**config.mk**
```make
export PLATFORM = asap7
export DESIGN_NAME = memory_access_stage
export DESIGN_NICKNAME = d
export VERILOG_FILES = /design/src/rtl/pipeline_pkg.sv /design/src/rtl/mem_wait_timer.sv /design/src/rtl/memory_access_stage.sv
export SDC_FILE = /design/constraint.sdc
export NUM_CORES = 1
export LEC_CHECK = 0
export BUFFER_PORTS_ARGS = -buffer_cell BUFx4_ASAP7_75t_R
export CAP_MARGIN = 20
export CELL_PAD_IN_SITES_DETAIL_PLACEMENT = 0
export CELL_PAD_IN_SITES_GLOBAL_PLACEMENT = 1
export CORE_MARGIN = 1
export CORE_UTILIZATION = 35
export CORNER = WC
export CTS_CLUSTER_SIZE = 12
export DETAILED_ROUTE_END_ITERATION = 7
export PLACE_DENSITY = 0.76
export SETUP_SLACK_MARGIN = 20.0
export SYNTH_ARGS = -nofsm -noshare
export SYNTH_HDL_FRONTEND = slang
export SYNTH_SLANG_ARGS = --single-unit
```
**constraint.sdc**
```tcl
# times in ps, capacitances in fF
create_clock -name clk -period 6210 [get_ports clk]
set_clock_uncertainty 10 [all_clocks]
set_input_delay 931.5 -clock clk [delete_from_list [all_inputs] [get_ports clk]]
set_output_delay 931.5 -clock clk [all_outputs]
set_load 0.5 [all_outputs]
```
**src/rtl/pipeline_pkg.sv**
```systemverilog
// -----------------------------------------------------------------------------
// pipeline_pkg
// Shared types for the memory-access stage of the 5-stage ARM core.
//   mem_state_t : MEM-stage sequencer states (IDLE, ACCESS)
//   exmem_t     : control half of the EX/MEM register (bubble-masked)
//   memwb_t     : control half of the MEM/WB register
//   XZR         : register index of the zero register (never forwarded)
// The DATA_W-wide datapath fields live beside these structs in the stage, so
// that the structs do not depend on the stage's width parameter.
// -----------------------------------------------------------------------------
package pipeline_pkg;

    localparam logic [4:0] XZR = 5'd31;

    typedef enum logic {
        IDLE   = 1'b0,
        ACCESS = 1'b1
    } mem_state_t;

    typedef struct packed {
        logic [4:0] rd;
        logic       mem_write;
        logic       mem_to_reg;
        logic       reg_write;
    } exmem_t;

    typedef struct packed {
        logic [4:0] rd;
        logic       mem_to_reg;
        logic       reg_write;
    } memwb_t;

    // Control bits are already forced to 0 for bubbles on capture, so a
    // memory operation is simply any bundle that reads or writes memory.
    function automatic logic is_mem_op(input exmem_t b);
        return b.mem_write | b.mem_to_reg;
    endfunction

endpackage

```
**src/rtl/mem_wait_timer.sv**
```systemverilog
// -----------------------------------------------------------------------------
// mem_wait_timer
// Counts cycles an outstanding data-memory access has waited for its ack.
//   clk, reset : clock, asynchronous active-high reset
//   clear      : restart the count (new access begins next cycle)
//   enable     : count this cycle (access outstanding, no ack)
//   expired    : the current cycle is the TIMEOUT-th waiting cycle
// -----------------------------------------------------------------------------
module mem_wait_timer #(
    parameter int TIMEOUT = 16
) (
    input  logic clk,
    input  logic reset,
    input  logic clear,
    input  logic enable,
    output logic expired
);

    localparam int CW = $clog2(TIMEOUT + 1);

    logic [CW-1:0] count;

    // count is 0 in the first cycle of an access, so the TIMEOUT-th cycle is
    // the one that sees count == TIMEOUT-1.
    assign expired = (count == CW'(TIMEOUT - 1));

    // NOTE: sequential state uses non-blocking assignments so every flop
    // samples pre-edge values regardless of process ordering.
    always_ff @(posedge clk or posedge reset) begin
        if (reset) begin
            count <= '0;
        end else if (clear) begin
            count <= '0;
        end else if (enable && !expired) begin
            count <= count + CW'(1);
        end
    end

endmodule

```
**src/rtl/memory_access_stage.sv**
```systemverilog
// -----------------------------------------------------------------------------
// memory_access_stage
// MEM stage of the 5-stage ARM core. Holds the EX/MEM register, performs the
// load/store over a req/ack data-memory handshake, aborts accesses that wait
// TIMEOUT cycles without ack, and drives the MEM/WB register.
//   clk, reset          : clock, asynchronous active-high reset
//   *_EX                : execute-stage bundle (valid_EX=0 is a bubble)
//   stall_MEM           : upstream must hold its bundle this cycle
//   dmem_*              : data-memory request/ack interface
//   *_MEM               : registered MEM/WB bundle for writeback
//   mem_error           : sticky, an access timed out (cleared by reset only)
// Optional macro MEM_FORWARD_EN adds fwd_valid_MEM / fwd_Rd_MEM /
// fwd_data_MEM, a combinational forwarding view of the MEM/WB register.
// -----------------------------------------------------------------------------
module memory_access_stage
    import pipeline_pkg::*;
#(
    parameter int DATA_W  = 64,
    parameter int TIMEOUT = 16
) (
    input  logic              clk,
    input  logic              reset,
    input  logic              valid_EX,
    input  logic [DATA_W-1:0] ALUResult_EX,
    input  logic [DATA_W-1:0] RdData2_EX,
    input  logic [DATA_W-1:0] WrData_EX,
    input  logic [4:0]        Rd_EX,
    input  logic              MemWrite_EX,
    input  logic              MemToReg_EX,
    input  logic              RegWrite_EX,
    output logic              stall_MEM,
    output logic              dmem_req,
    output logic              dmem_we,
    output logic [DATA_W-1:0] dmem_addr,
    output logic [DATA_W-1:0] dmem_wdata,
    input  logic              dmem_ack,
    input  logic [DATA_W-1:0] dmem_rdata,
    output logic [DATA_W-1:0] ALUResult_MEM,
    output logic [DATA_W-1:0] MemData_MEM,
    output logic [DATA_W-1:0] WrData_MEM,
    output logic [4:0]        Rd_MEM,
    output logic              RegWrite_MEM,
    output logic              MemToReg_MEM,
`ifdef MEM_FORWARD_EN
    output logic              fwd_valid_MEM,
    output logic [4:0]        fwd_Rd_MEM,
    output logic [DATA_W-1:0] fwd_data_MEM,
`endif
    output logic              mem_error
);

    mem_state_t        state, state_next;
    exmem_t            ex_ctrl, exmem_ctrl;
    logic [DATA_W-1:0] exmem_alu, exmem_rd2, exmem_wr;
    memwb_t            memwb_ctrl;
    logic [DATA_W-1:0] memwb_alu, memwb_mem, memwb_wr;
    logic              advance, timed_out, expired;

    // Bubbles are neutralised on entry so nothing downstream re-checks valid.
    always_comb begin
        ex_ctrl.rd         = Rd_EX;
        ex_ctrl.mem_write  = valid_EX & MemWrite_EX;
        ex_ctrl.mem_to_reg = valid_EX & MemToReg_EX;
        ex_ctrl.reg_write  = valid_EX & RegWrite_EX;
    end

    // NOTE: every output of this block gets a default first; a path that
    // leaves one unassigned would otherwise infer a latch.
    always_comb begin
        state_next = state;
        advance    = 1'b0;
        timed_out  = 1'b0;
        stall_MEM  = 1'b0;
        dmem_req   = 1'b0;
        case (state)
            IDLE: begin
                advance = 1'b1;
            end
            ACCESS: begin
                dmem_req = 1'b1;
                if (dmem_ack) begin
                    advance = 1'b1;
                end else if (expired) begin
                    // Abort edge: the EX/MEM register takes the next bundle,
                    // so upstream must be released in this cycle too.
                    advance   = 1'b1;
                    timed_out = 1'b1;
                end else begin
                    stall_MEM = 1'b1;
                end
            end
            default: ;
        endcase
        if (advance) begin
            state_next = is_mem_op(ex_ctrl) ? ACCESS : IDLE;
        end
    end

    mem_wait_timer #(
        .TIMEOUT (TIMEOUT)
    ) u_wait_timer (
        .clk     (clk),
        .reset   (reset),
        .clear   (advance),
        .enable  (dmem_req && !dmem_ack),
        .expired (expired)
    );

    // Request fields are gated so the bus reads 0 whenever no access is live.
    assign dmem_we    = dmem_req & exmem_ctrl.mem_write;
    assign dmem_addr  = dmem_req ? exmem_alu : '0;
    assign dmem_wdata = dmem_req ? exmem_rd2 : '0;

    always_ff @(posedge clk or posedge reset) begin
        if (reset) begin
            state <= IDLE;
        end else begin
            state <= state_next;
        end
    end

    // EX/MEM register: advances exactly when stall_MEM is low.
    always_ff @(posedge clk or posedge reset) begin
        if (reset) begin
            exmem_ctrl <= '0;
            exmem_alu  <= '0;
            exmem_rd2  <= '0;
            exmem_wr   <= '0;
        end else if (advance) begin
            exmem_ctrl <= ex_ctrl;
            exmem_alu  <= ALUResult_EX;
            exmem_rd2  <= RdData2_EX;
            exmem_wr   <= WrData_EX;
        end
    end

    // MEM/WB register plus the sticky error flag.
    always_ff @(posedge clk or posedge reset) begin
        if (reset) begin
            memwb_ctrl <= '0;
            memwb_alu  <= '0;
            memwb_mem  <= '0;
            memwb_wr   <= '0;
            mem_error  <= 1'b0;
        end else if (advance) begin
            if (timed_out) begin
                memwb_ctrl <= '0;
                memwb_alu  <= '0;
                memwb_mem  <= '0;
                memwb_wr   <= '0;
                mem_error  <= 1'b1;
            end else begin
                memwb_ctrl.rd         <= exmem_ctrl.rd;
                memwb_ctrl.mem_to_reg <= exmem_ctrl.mem_to_reg;
                memwb_ctrl.reg_write  <= exmem_ctrl.reg_write;
                memwb_alu             <= exmem_alu;
                memwb_wr              <= exmem_wr;
                memwb_mem             <= (dmem_req && !exmem_ctrl.mem_write)
                                         ? dmem_rdata : '0;
            end
        end
    end

    assign ALUResult_MEM = memwb_alu;
    assign MemData_MEM   = memwb_mem;
    assign WrData_MEM    = memwb_wr;
    assign Rd_MEM        = memwb_ctrl.rd;
    assign RegWrite_MEM  = memwb_ctrl.reg_write;
    assign MemToReg_MEM  = memwb_ctrl.mem_to_reg;

`ifdef MEM_FORWARD_EN
    // Writes to the zero register are architecturally discarded, never forwarded.
    assign fwd_valid_MEM = memwb_ctrl.reg_write && (memwb_ctrl.rd != XZR);
    assign fwd_Rd_MEM    = memwb_ctrl.rd;
    assign fwd_data_MEM  = memwb_ctrl.mem_to_reg ? memwb_mem : memwb_alu;
`endif

endmodule
```
* Word level (Yosys, flattened, before mapping)
Index checks and enable logic that the tools add are counted.
** Word-level totals
- Bits in registers :: 406
- Output and inout port bits :: 331
** Cells by class
- Add/sub/neg operators :: 1
- Equal/unequal tests :: 1
- Mux-type cells :: 19
- Bitwise gates (word level) :: 6
- Reduce and logical (&&, ||, !) cells :: 8
** Operator list (count)
- 64-bit two-way mux :: 6
- 5-bit two-way mux :: 2
- 1-bit two-way mux :: 9
- 7-bit two-way mux :: 1
- 5-bit by 1-bit adder with 5-bit output, second input constant :: 1
- 5-bit by 4-bit equality test with 1-bit output, second input constant :: 1
- 1-bit bitwise AND :: 4
- 1-bit logical AND :: 3
- 1-bit zero test :: 3
- 1-bit one-hot mux with 2 select lines :: 1
- 2-bit AND reduction :: 1
- 2-bit nonzero test :: 1
- 1-bit inverter :: 1
- 1-bit OR :: 1

* Longest topological paths before layout
Gate-level depths: netlist (run 1).
- Depth in word-level cells :: 5
- Gate-level depth with buffers :: 6
- Depth with buffers taken out :: 4

* Modules after synthesis
Synthesis (run 1) repeated with hierarchy kept, for this count alone.
** Second synthesis, totals
- Cells, all modules :: 2036
- Area, all modules :: 300.917 um^2
** By module, submodules not included
- memory_access_stage :: instances 1, cells each 2002, area an instance 296.557 um^2
- mem_wait_timer :: instances 1, cells each 34, area an instance 4.359 um^2

* Worst setup path before layout (run 1)
OpenSTA, ideal clock, no wires.
- Kind :: input to output
- From :: in dmem_ack
- To :: out stall_MEM
- Arrival :: 1122.4 ps
- Data required time :: 5268.5 ps
- Setup slack :: 4146.1 ps
- Stages :: 5
- Buffers on the path :: 2
- Cell sequence :: NOR2x1 OAI21x1 INVx2 BUFx3 BUFx6f
** On the way
- Cells in the longest elaborated chain, start to end :: 2
** Ends and longest elaborated chain
- from (decl) :: line memory_access_stage.sv:36 : input logic dmem_ack,
- 1-bit two-way mux :: line memory_access_stage.sv:81 : if (dmem_ack) begin
- 1-bit two-way mux :: line memory_access_stage.sv:75 : case (state)
- to (decl) :: line memory_access_stage.sv:31 : output logic stall_MEM,
Every way passes these cells.

* Worst setup path in the final report (run 1)
Ends and elaborated chain as after synthesis.

==> flow_metrics.tcl, run 1 <==
set metrics [dict create \
    final_nets 2835 \
    seqCellArea_um2 154 \
    design.die.area_um2 913 \
    initial_core_util_pct 35.3 \
    area_growth_pct 30.7 \
    drt_pre_antenna_iters 4 \
    crit_type "in -> out" \
    worstPathArrival_ps 1272 \
    period_needed_ps 2214 \
    finalSetupTns_ps 0 \
    dp_cells 2787 \
    n_fill_cell 3878 \
    synthCells 1718 \
    ctsRootBufferMaster "BUFx8" \
    ys_warn_count 1 \
    numCtsBuffers 39 \
    hpwl_um 5250 \
    p_switching_uw 43.7 \
    fp.dieH_um 30.2 \
    htreeDepth 2 \
    vias_per_cell 7.16 \
    routabilityCongestion 0.564 \
    postCtsSetupBuffers 0 \
    final_core_util_pct 46.1 \
    overflow 0 \
    fin_cells 2830 \
    p_comb_share_pct 24.0 \
    fin_crit_sh_pct 35.6 \
    cts_tree "done" \
    fin_hold_ws_ps 61.1 \
    switching_share_pct 27.6 \
    hold_path_class "reg -> reg" \
    antenna_cells 0 \
    grt_max_degree 99 \
    rows 104 \
    path_buf_inv 3 \
    route.detailed.drc 0 \
    max-slew-margin-rel_pct 4.53 \
    mostFrequentLayoutCells "597 x BUFx4, 406 x DFFASRHQNx1, 406 x TIEHIx1, 202 x INVx1, 198 x NAND2x1" \
    holdBufCountCts 0 \
    leakage_uw 3.50 \
    insertion_delay_ps 134 \
    layout-drive-gt1-share_pct 34.1 \
    ir_drop_uv 249 \
    drt-total-wl_um 7570 \
    grt_pass1_vias 18587 \
    grt_pass1_wl_um 11000 \
    synth_cell_types 20 \
    cpMaxStageDelayCell "BUFx4" \
    yosys_register_bits 406 \
    rsz0062_at_grt "no" \
    drt_iter0_drc 459 \
    io_pins 599 \
    yosysSeqAreaShare_pct 55.3 \
    clock_power_share_pct 35.5 \
    p_per_area_nw_per_um2 435 \
    cap_violations 0 \
    grt_use_total_pct 9.60 \
    final_common_cell "BUFx4" \
    multi_input_comb_area_um2 98.7 \
    routed-via-count 20258 \
    ant_nets 0 \
    clk_pin_slew_ps 17 \
    cp_max_fo 68 \
    slew_violations 0 \
    timing.critical_path.required_ps 5269 \
    portBuffers 598 \
    pre_cts_ws_ps 4013 \
    intPower_uw 111 \
    pwr-share-seq_pct 40.5 \
    cts_sinks 406 \
    crit_chain "BUFx5, NOR2x2, OAI21x1, INVx6, BUFx4" \
    core-area_um2 790 \
    max_freq_mhz 452 \
    cts_buffer_depth 3 \
    hold_viol 0 \
    yosysTopAreaCell "DFFASRHQNx1" \
    avgSynthCellArea_um2 0.162 \
    cts_resized 0 \
    status "complete, no violations" \
    synth.area.top_cells "DFFASRHQNx1 55%, OA22x2 10%, OAI22x1 7.1%, NAND2x1 6.2%, BUFx2 5.0%" \
    die_w_um 30.2 \
    setup_ws_ps 3996 \
    cp-start-kind "input port" \
    tightest_slew_ps 305 \
    netlist_area_um2 279 \
    end_kind "output pin" \
    cpPeakStageDelay_ps 75 \
    setup_viol 0 \
    wl_per_cell_um 2.67 \
    cpLargestDelayFamily "buffers and inverters" \
    netlist.area_leader.share_pct 55.3 \
]
-- final timing paths --
kind	to	cells after the start	slack [ps]	startpoint
setup / recovery	stall_MEM	5	3996	dmem_ack
hold / removal	WrData_MEM[25]$_DFFE_PP0P_	1	61	exmem_wr[25]$_DFFE_PP0P_
setup reg to reg	exmem_alu[48]$_DFFE_PP0P_	8	5228	state$_DFFE_PP0P_
hold reg to reg	WrData_MEM[25]$_DFFE_PP0P_	1	61	exmem_wr[25]$_DFFE_PP0P_
max in group asynchronous	WrData_MEM[21]$_DFFE_PP0P_	4	4933	reset
min in group asynchronous	exmem_rd2[18]$_DFFE_PP0P_	2	852	reset
-- power groups by stage --
stage / clock, uW / combinational, uW / sequential [uW]
after floorplan: 0 / 21.4 / 65.4
after global placement: 0 / 37.9 / 64.7
after detailed placement: 0 / 38.1 / 64.9
after CTS: 57.1 / 38.2 / 64.1
after global routing: 59.0 / 39.9 / 64.6
final: 56.2 / 38.0 / 64.1
-- synthesized netlist by cell type --
cell type,count
INVx2,1
INVx1,203
OA22x2,197
AO21x1,2
BUFx2,191
BUFx3,32
AO32x1,67
DFFASRHQNx1,406
AND2x2,2
TIEHIx1,1
OAI22x1,135
NAND2x1,198
OR4x1,1
AND3x1,4
OR3x1,136
XOR2x2,1
OAI21x1,2
OR2x2,3
NOR2x1,134
BUFx6f,2
-- flip-flops by register name, indices dropped and copies added (netlist names) --
| name | count |
|---|---|
| u_wait_timer.count | 5 |
| ALUResult_MEM | 64 |
| Rd_MEM | 5 |
| exmem_rd2 | 64 |
| exmem_wr | 64 |
| WrData_MEM | 64 |
| mem_error | 1 |
| state | 1 |
| exmem_alu | 64 |
| exmem_ctrl | 8 |
| MemData_MEM | 64 |
| RegWrite_MEM | 1 |
| MemToReg_MEM | 1 |
-- final cells by class --
type | count | area share (%)
clock buffer | 41 | 3.37
inverter | 204 | 2.48
clock inverter | 2 | 0.144
tie | 406 | 4.88
timing repair buffer | 628 | 17.7
multi-input combinational | 882 | 27.1
sequential | 406 | 42.3
tap | 261 | 2.09
-- layer usage --
layer  up-vias  wire [um]  GRT usage (%)
M7           -          0              0
M6           0          0              0
M5           2        482           3.61
M4         370       1040           5.22
M3        1462       3460           17.8
M2       11397       2590           21.0
M1        7027          -              -
-- per-stage QoR --
step	power, uW	cell area (um2)
floorplan	86.7	296
global placement	103	351
detailed placement	103	351
CTS	159	364
global route	163	364
finish	158	364
-- kinds of logic after synthesis --
| group | share of synthesized area [%] |
|---|---|
| buffers and inverters | 9.32 |
| DFF | 55.3 |
| and+or+nand+nor | 15.0 |
| other | 0.0157 |
| xor gates and xnor gates | 0.0576 |
| AOI/OAI and AO/OA | 20.3 |
(Power assumes the default switching activity.)
==> run 2, diff against run 1 <==
--- a/config.mk
+++ b/config.mk
@@ -14,7 +14,7 @@
 export CORNER = WC
 export CTS_CLUSTER_SIZE = 12
 export DETAILED_ROUTE_END_ITERATION = 7
-export PLACE_DENSITY = 0.76
+export PLACE_DENSITY = 0.79
 export SETUP_SLACK_MARGIN = 20.0
 export SYNTH_ARGS = -nofsm -noshare
 export SYNTH_HDL_FRONTEND = slang
==> constraint.sdc (replaced) <==
# times in ps, capacitances in fF
create_clock -name clk -period 1845 [get_ports clk]
set_clock_uncertainty 10 [all_clocks]
set_input_delay 276.75 -clock clk [delete_from_list [all_inputs] [get_ports clk]]
set_output_delay 276.75 -clock clk [all_outputs]
set_load 0.5 [all_outputs]
==> run 2 against run 1 <==
Critical path depth unchanged. Combinational power rose to 3.2 times the previous value. Setup slack worse by 3200 ps. Core utilization up 0.063 points. Register-to-register slack worse by 4300 ps. Critical endpoint is now dmem_addr[57]. Die area unchanged.
==> flow_metrics.tcl, run 2 (same netlist as run 1, synthesis figures left out) <==
set metrics [dict create \
    ant_nets 0 \
    p_switching_uw 147 \
    crit_type "reg -> out" \
    wl_m2_um 2610 \
    pwr-share-seq_pct 40.7 \
    leakage_uw 3.52 \
    wl_m3_um 3410 \
    cts_buffer_depth 3 \
    final_nets 2837 \
    ir_drop_uv 682 \
    timing.critical_path.required_ps 1558 \
    grt_pass1_vias 18848 \
    numCtsBuffers 39 \
    p_per_area_nw_per_um2 1440 \
    layout-drive-gt1-share_pct 34.2 \
    drt_pre_antenna_iters 4 \
    rsz0062_at_grt "no" \
    cp-start-kind "flop" \
    cts_tree "done" \
    hold_path_class "reg -> reg" \
    max_freq_mhz 981 \
    postCtsSetupBuffers 0 \
    period_needed_ps 1020 \
    grt_pass1_wl_um 11100 \
    maxUsedRoutingLayer "M5" \
    cp_max_fo 61 \
    routed-via-count 20277 \
    overflow 0 \
    clock_power_share_pct 35.8 \
    tightest_slew_ps 294 \
    fin_crit_sh_pct 55.3 \
    fin_cells 2832 \
    dr_wl_m4_um 959 \
    cts_resized 0 \
    mostFrequentLayoutCells "597 x BUFx4, 406 x DFFASRHQNx1, 406 x TIEHIx1, 202 x INVx1, 198 x NAND2x1" \
    worstPathArrival_ps 733 \
    slew_violations 0 \
    grt_use_total_pct 9.55 \
    design.die.area_um2 913 \
    final_common_cell "BUFx4" \
    cap_violations 0 \
    status "complete, no violations" \
    core-area_um2 790 \
    finalSetupTns_ps 0 \
    drt-total-wl_um 7480 \
    htreeDepth 2 \
    wl_per_cell_um 2.64 \
    routabilityCongestion 0.586 \
    antenna_cells 0 \
    insertion_delay_ps 134 \
    p_comb_share_pct 23.5 \
    die_w_um 30.2 \
    setup_viol 0 \
    fp.dieH_um 30.2 \
    hpwl_um 5190 \
    clk_pin_slew_ps 17 \
    area_growth_pct 30.9 \
    max-slew-margin-rel_pct 8.07 \
    io_pins 599 \
    switching_share_pct 27.9 \
    hold_viol 0 \
    ctsRootBufferMaster "BUFx8" \
    grt_max_degree 92 \
    final_core_util_pct 46.2 \
    initial_core_util_pct 35.3 \
    holdBufCountCts 0 \
    portBuffers 598 \
    vias_per_cell 7.16 \
    route.detailed.drc 0 \
    rows 104 \
    dp_cells 2787 \
    drt_iter0_drc 630 \
    end_kind "output pin" \
    n_fill_cell 3748 \
    cts_sinks 406 \
    intPower_uw 375 \
]
-- run 2: cell count changes in the layout (fill, tap and decap cells not counted), sizes merged --
cell  previous run  this run
BUF            669       671
-- run 2: area by class of cell --
cell class / count / area (um2) / share of cell area, %
inverters: 204 / 9.07 / 2.49
well taps: 261 / 7.61 / 2.09
multi-input cells: 882 / 98.7 / 27.1
clock buffers: 41 / 12.3 / 3.37
clock inverters: 2 / 0.525 / 0.144
flip-flops and latches: 406 / 154 / 42.2
repair buffers: 630 / 64.8 / 17.8
tie cells: 406 / 17.8 / 4.87
-- run 2: final timing paths --
kind                            cells past startpoint                     start  slack [ps]                    endpoint
worst max-delay path                                5         state$_DFFE_PP0P_         825               dmem_addr[57]
worst min-delay path                                1  exmem_wr[61]$_DFFE_PP0P_          66  WrData_MEM[61]$_DFFE_PP0P_
worst max register to register                      7         state$_DFFE_PP0P_         931   exmem_alu[46]$_DFFE_PP0P_
worst min register to register                      1  exmem_wr[61]$_DFFE_PP0P_          66  WrData_MEM[61]$_DFFE_PP0P_
max in group asynchronous                           4                     reset        1218    exmem_wr[30]$_DFFE_PP0P_
min in group asynchronous                           2                     reset         189   exmem_rd2[19]$_DFFE_PP0P_
-- run 2: power by group through the flow --
stage                     registers [uW]  clock network, uW  logic, uW
after floorplan                      215                  0       68.7
after global placement               216                  0        122
after CTS                            214                191        124
after detailed placement             216                  0        123
final                                214                188        123
after global routing                 215                198        130
-- run 2: metrics by stage --
step                      power [uW]  setup WS, ps  area, um2  hold WS, ps
after floorplan                  284           577        296         73.1
after global placement           338           795        351         74.5
after detailed placement         339           783        351         75.0
after CTS                        528           828        364         70.5
after global routing             543           793        365         68.9
final                            525           825        365         65.8
-- run 2: critical path, stage by stage, from the launching register on --
cell	delay [ps]
DFFASRHQNx1	79
BUFx5	78
BUFx5	132
BUFx3	149
NOR2x1	62
BUFx4	56
-- run 2: metal layers --
layer,vias up,track usage (%)
M6,0,0
M4,394,4.25
M2,11341,21.6
M5,0,3.71
M7,-,0
M1,7031,-
M3,1511,17.8
==> run 3, diff against run 2 <==
--- a/config.mk
+++ b/config.mk
@@ -14,7 +14,7 @@
 export CORNER = WC
 export CTS_CLUSTER_SIZE = 12
 export DETAILED_ROUTE_END_ITERATION = 7
-export PLACE_DENSITY = 0.79
+export PLACE_DENSITY = 0.76
 export SETUP_SLACK_MARGIN = 20.0
 export SYNTH_ARGS = -nofsm -noshare
 export SYNTH_HDL_FRONTEND = slang
==> constraint.sdc (replaced) <==
# times in ps, capacitances in fF
create_clock -name clk -period 960 [get_ports clk]
set_clock_uncertainty 10 [all_clocks]
set_input_delay 144 -clock clk [delete_from_list [all_inputs] [get_ports clk]]
set_output_delay 144 -clock clk [all_outputs]
set_load 0.5 [all_outputs]
==> run 3 against run 2 <==
Via count increased by 1.1%. Register-to-register slack got worse by 630 ps. Sequential power increased by 91%. Design area grew 0.16%.
==> flow_metrics.tcl, run 3 (same netlist as run 1, synthesis figures left out) <==
set metrics [dict create \
    ant_nets 0 \
    end_kind "output pin" \
    cpPeakStageDelay_ps 138 \
    fp.dieH_um 30.2 \
    cts_resized 0 \
    crit_type "reg -> out" \
    cts_tree "done" \
    timing.critical_path.required_ps 806 \
    route.detailed.drc 0 \
    hpwl_um 5300 \
    io_pins 599 \
    hold_path_class "in -> async" \
    die_w_um 30.2 \
    max_freq_mhz 1220 \
    slew_violations 0 \
    area_growth_pct 31.1 \
    p_per_area_nw_per_um2 2770 \
    final_nets 2841 \
    ctsRootBufferMaster "BUFx8" \
    rsz0062_at_grt "no" \
    setup_viol 0 \
    max-slew-margin-rel_pct 1.41 \
    finalSetupTns_ps 0 \
    initial_core_util_pct 35.3 \
    grt_pass1_vias 18954 \
    cts_buffer_depth 3 \
    ir_drop_uv 1410 \
    insertion_delay_ps 134 \
    drt-total-wl_um 7640 \
    cpMaxStageDelayCell "BUFx5" \
    routabilityCongestion 0.574 \
    cap_violations 0 \
    worstPathArrival_ps 662 \
    final_common_cell "BUFx4" \
    final_core_util_pct 46.2 \
    drt_pre_antenna_iters 5 \
    wl_per_cell_um 2.69 \
    fin_crit_sh_pct 85.0 \
    cp_max_fo 74 \
    clk_pin_slew_ps 18 \
    htreeDepth 2 \
    cp-start-kind "flop" \
    hold_viol 0 \
    leakage_uw 3.53 \
    drt_iter0_drc 589 \
    antenna_cells 0 \
    rows 104 \
    grt_max_degree 92 \
    core-area_um2 790 \
    mostFrequentLayoutCells "597 x BUFx4, 406 x DFFASRHQNx1, 406 x TIEHIx1, 202 x INVx1, 198 x NAND2x1" \
    portBuffers 598 \
    cts_sinks 406 \
    overflow 0 \
    crit_chain "BUFx6f, BUFx5, NOR2x1, BUFx4" \
    cpLargestDelayFamily "buffers and inverters" \
    tightest_slew_ps 315 \
    postCtsSetupBuffers 0 \
    routed-via-count 20492 \
    vias_per_cell 7.23 \
    holdBufCountCts 0 \
    grt_pass1_wl_um 11200 \
    status "complete, no violations" \
    layout-drive-gt1-share_pct 34.3 \
    path_buf_inv 3 \
    design.die.area_um2 913 \
    period_needed_ps 816 \
    numCtsBuffers 39 \
    grt_use_total_pct 9.75 \
]
[run 3: worst paths after layout]
path	from	endpoint	slack (ps)	cells after the start
hold reg to reg	exmem_wr[62]$_DFFE_PP0P_	WrData_MEM[62]$_DFFE_PP0P_	64	1
max in group asynchronous	reset	exmem_rd2[18]$_DFFE_PP0P_	684	3
setup / recovery	state$_DFFE_PP0P_	dmem_addr[55]	144	4
hold / removal	reset	exmem_alu[51]$_DFFE_PP0P_	30	2
setup reg to reg	state$_DFFE_PP0P_	MemData_MEM[12]$_DFFE_PP0P_	301	5
min in group clk	dmem_rdata[59]	MemData_MEM[59]$_DFFE_PP0P_	40	2
[run 3: layout make-up]
class,count,area (um2)
clock buffer,42,12.6
timing repair buffer,634,65.0
clock inverter,1,0.437
multi-input combinational,882,98.7
tie,406,17.8
fill,3800,425
inverter,204,9.14
sequential,406,154
tap,261,7.61
[run 3: power by group]
group          internal, uW  switching (uW)  total [uW]
registers               374            34.1         409
logic                   132             101         235
clock network           219             149         368
total                   725             283        1010
[run 3: routing by layer]
layer	track usage, %	wire length, um	vias to the layer above
M1	-	-	7039
M2	21.6	2640	11507
M3	18.1	3460	1572
M4	5.36	1080	374
M5	3.36	457	0
M6	0	0	0
M7	0	0	-
[run 3: stage by stage]
stage / cells / hold slack (ps) / power (uW) / setup WS, ps / area, um2
2_1_floorplan: 2123 / 73.1 / 543 / 160 / 296
6_report: 2836 / 29.9 / 1010 / 144 / 365
4_1_cts: 2835 / 29.2 / 1020 / 168 / 365
3_3_place_gp: 2792 / 74.4 / 648 / 229 / 352
5_1_grt: 2836 / 22.0 / 1050 / 106 / 365
3_5_place_dp: 2792 / 75.1 / 649 / 222 / 352
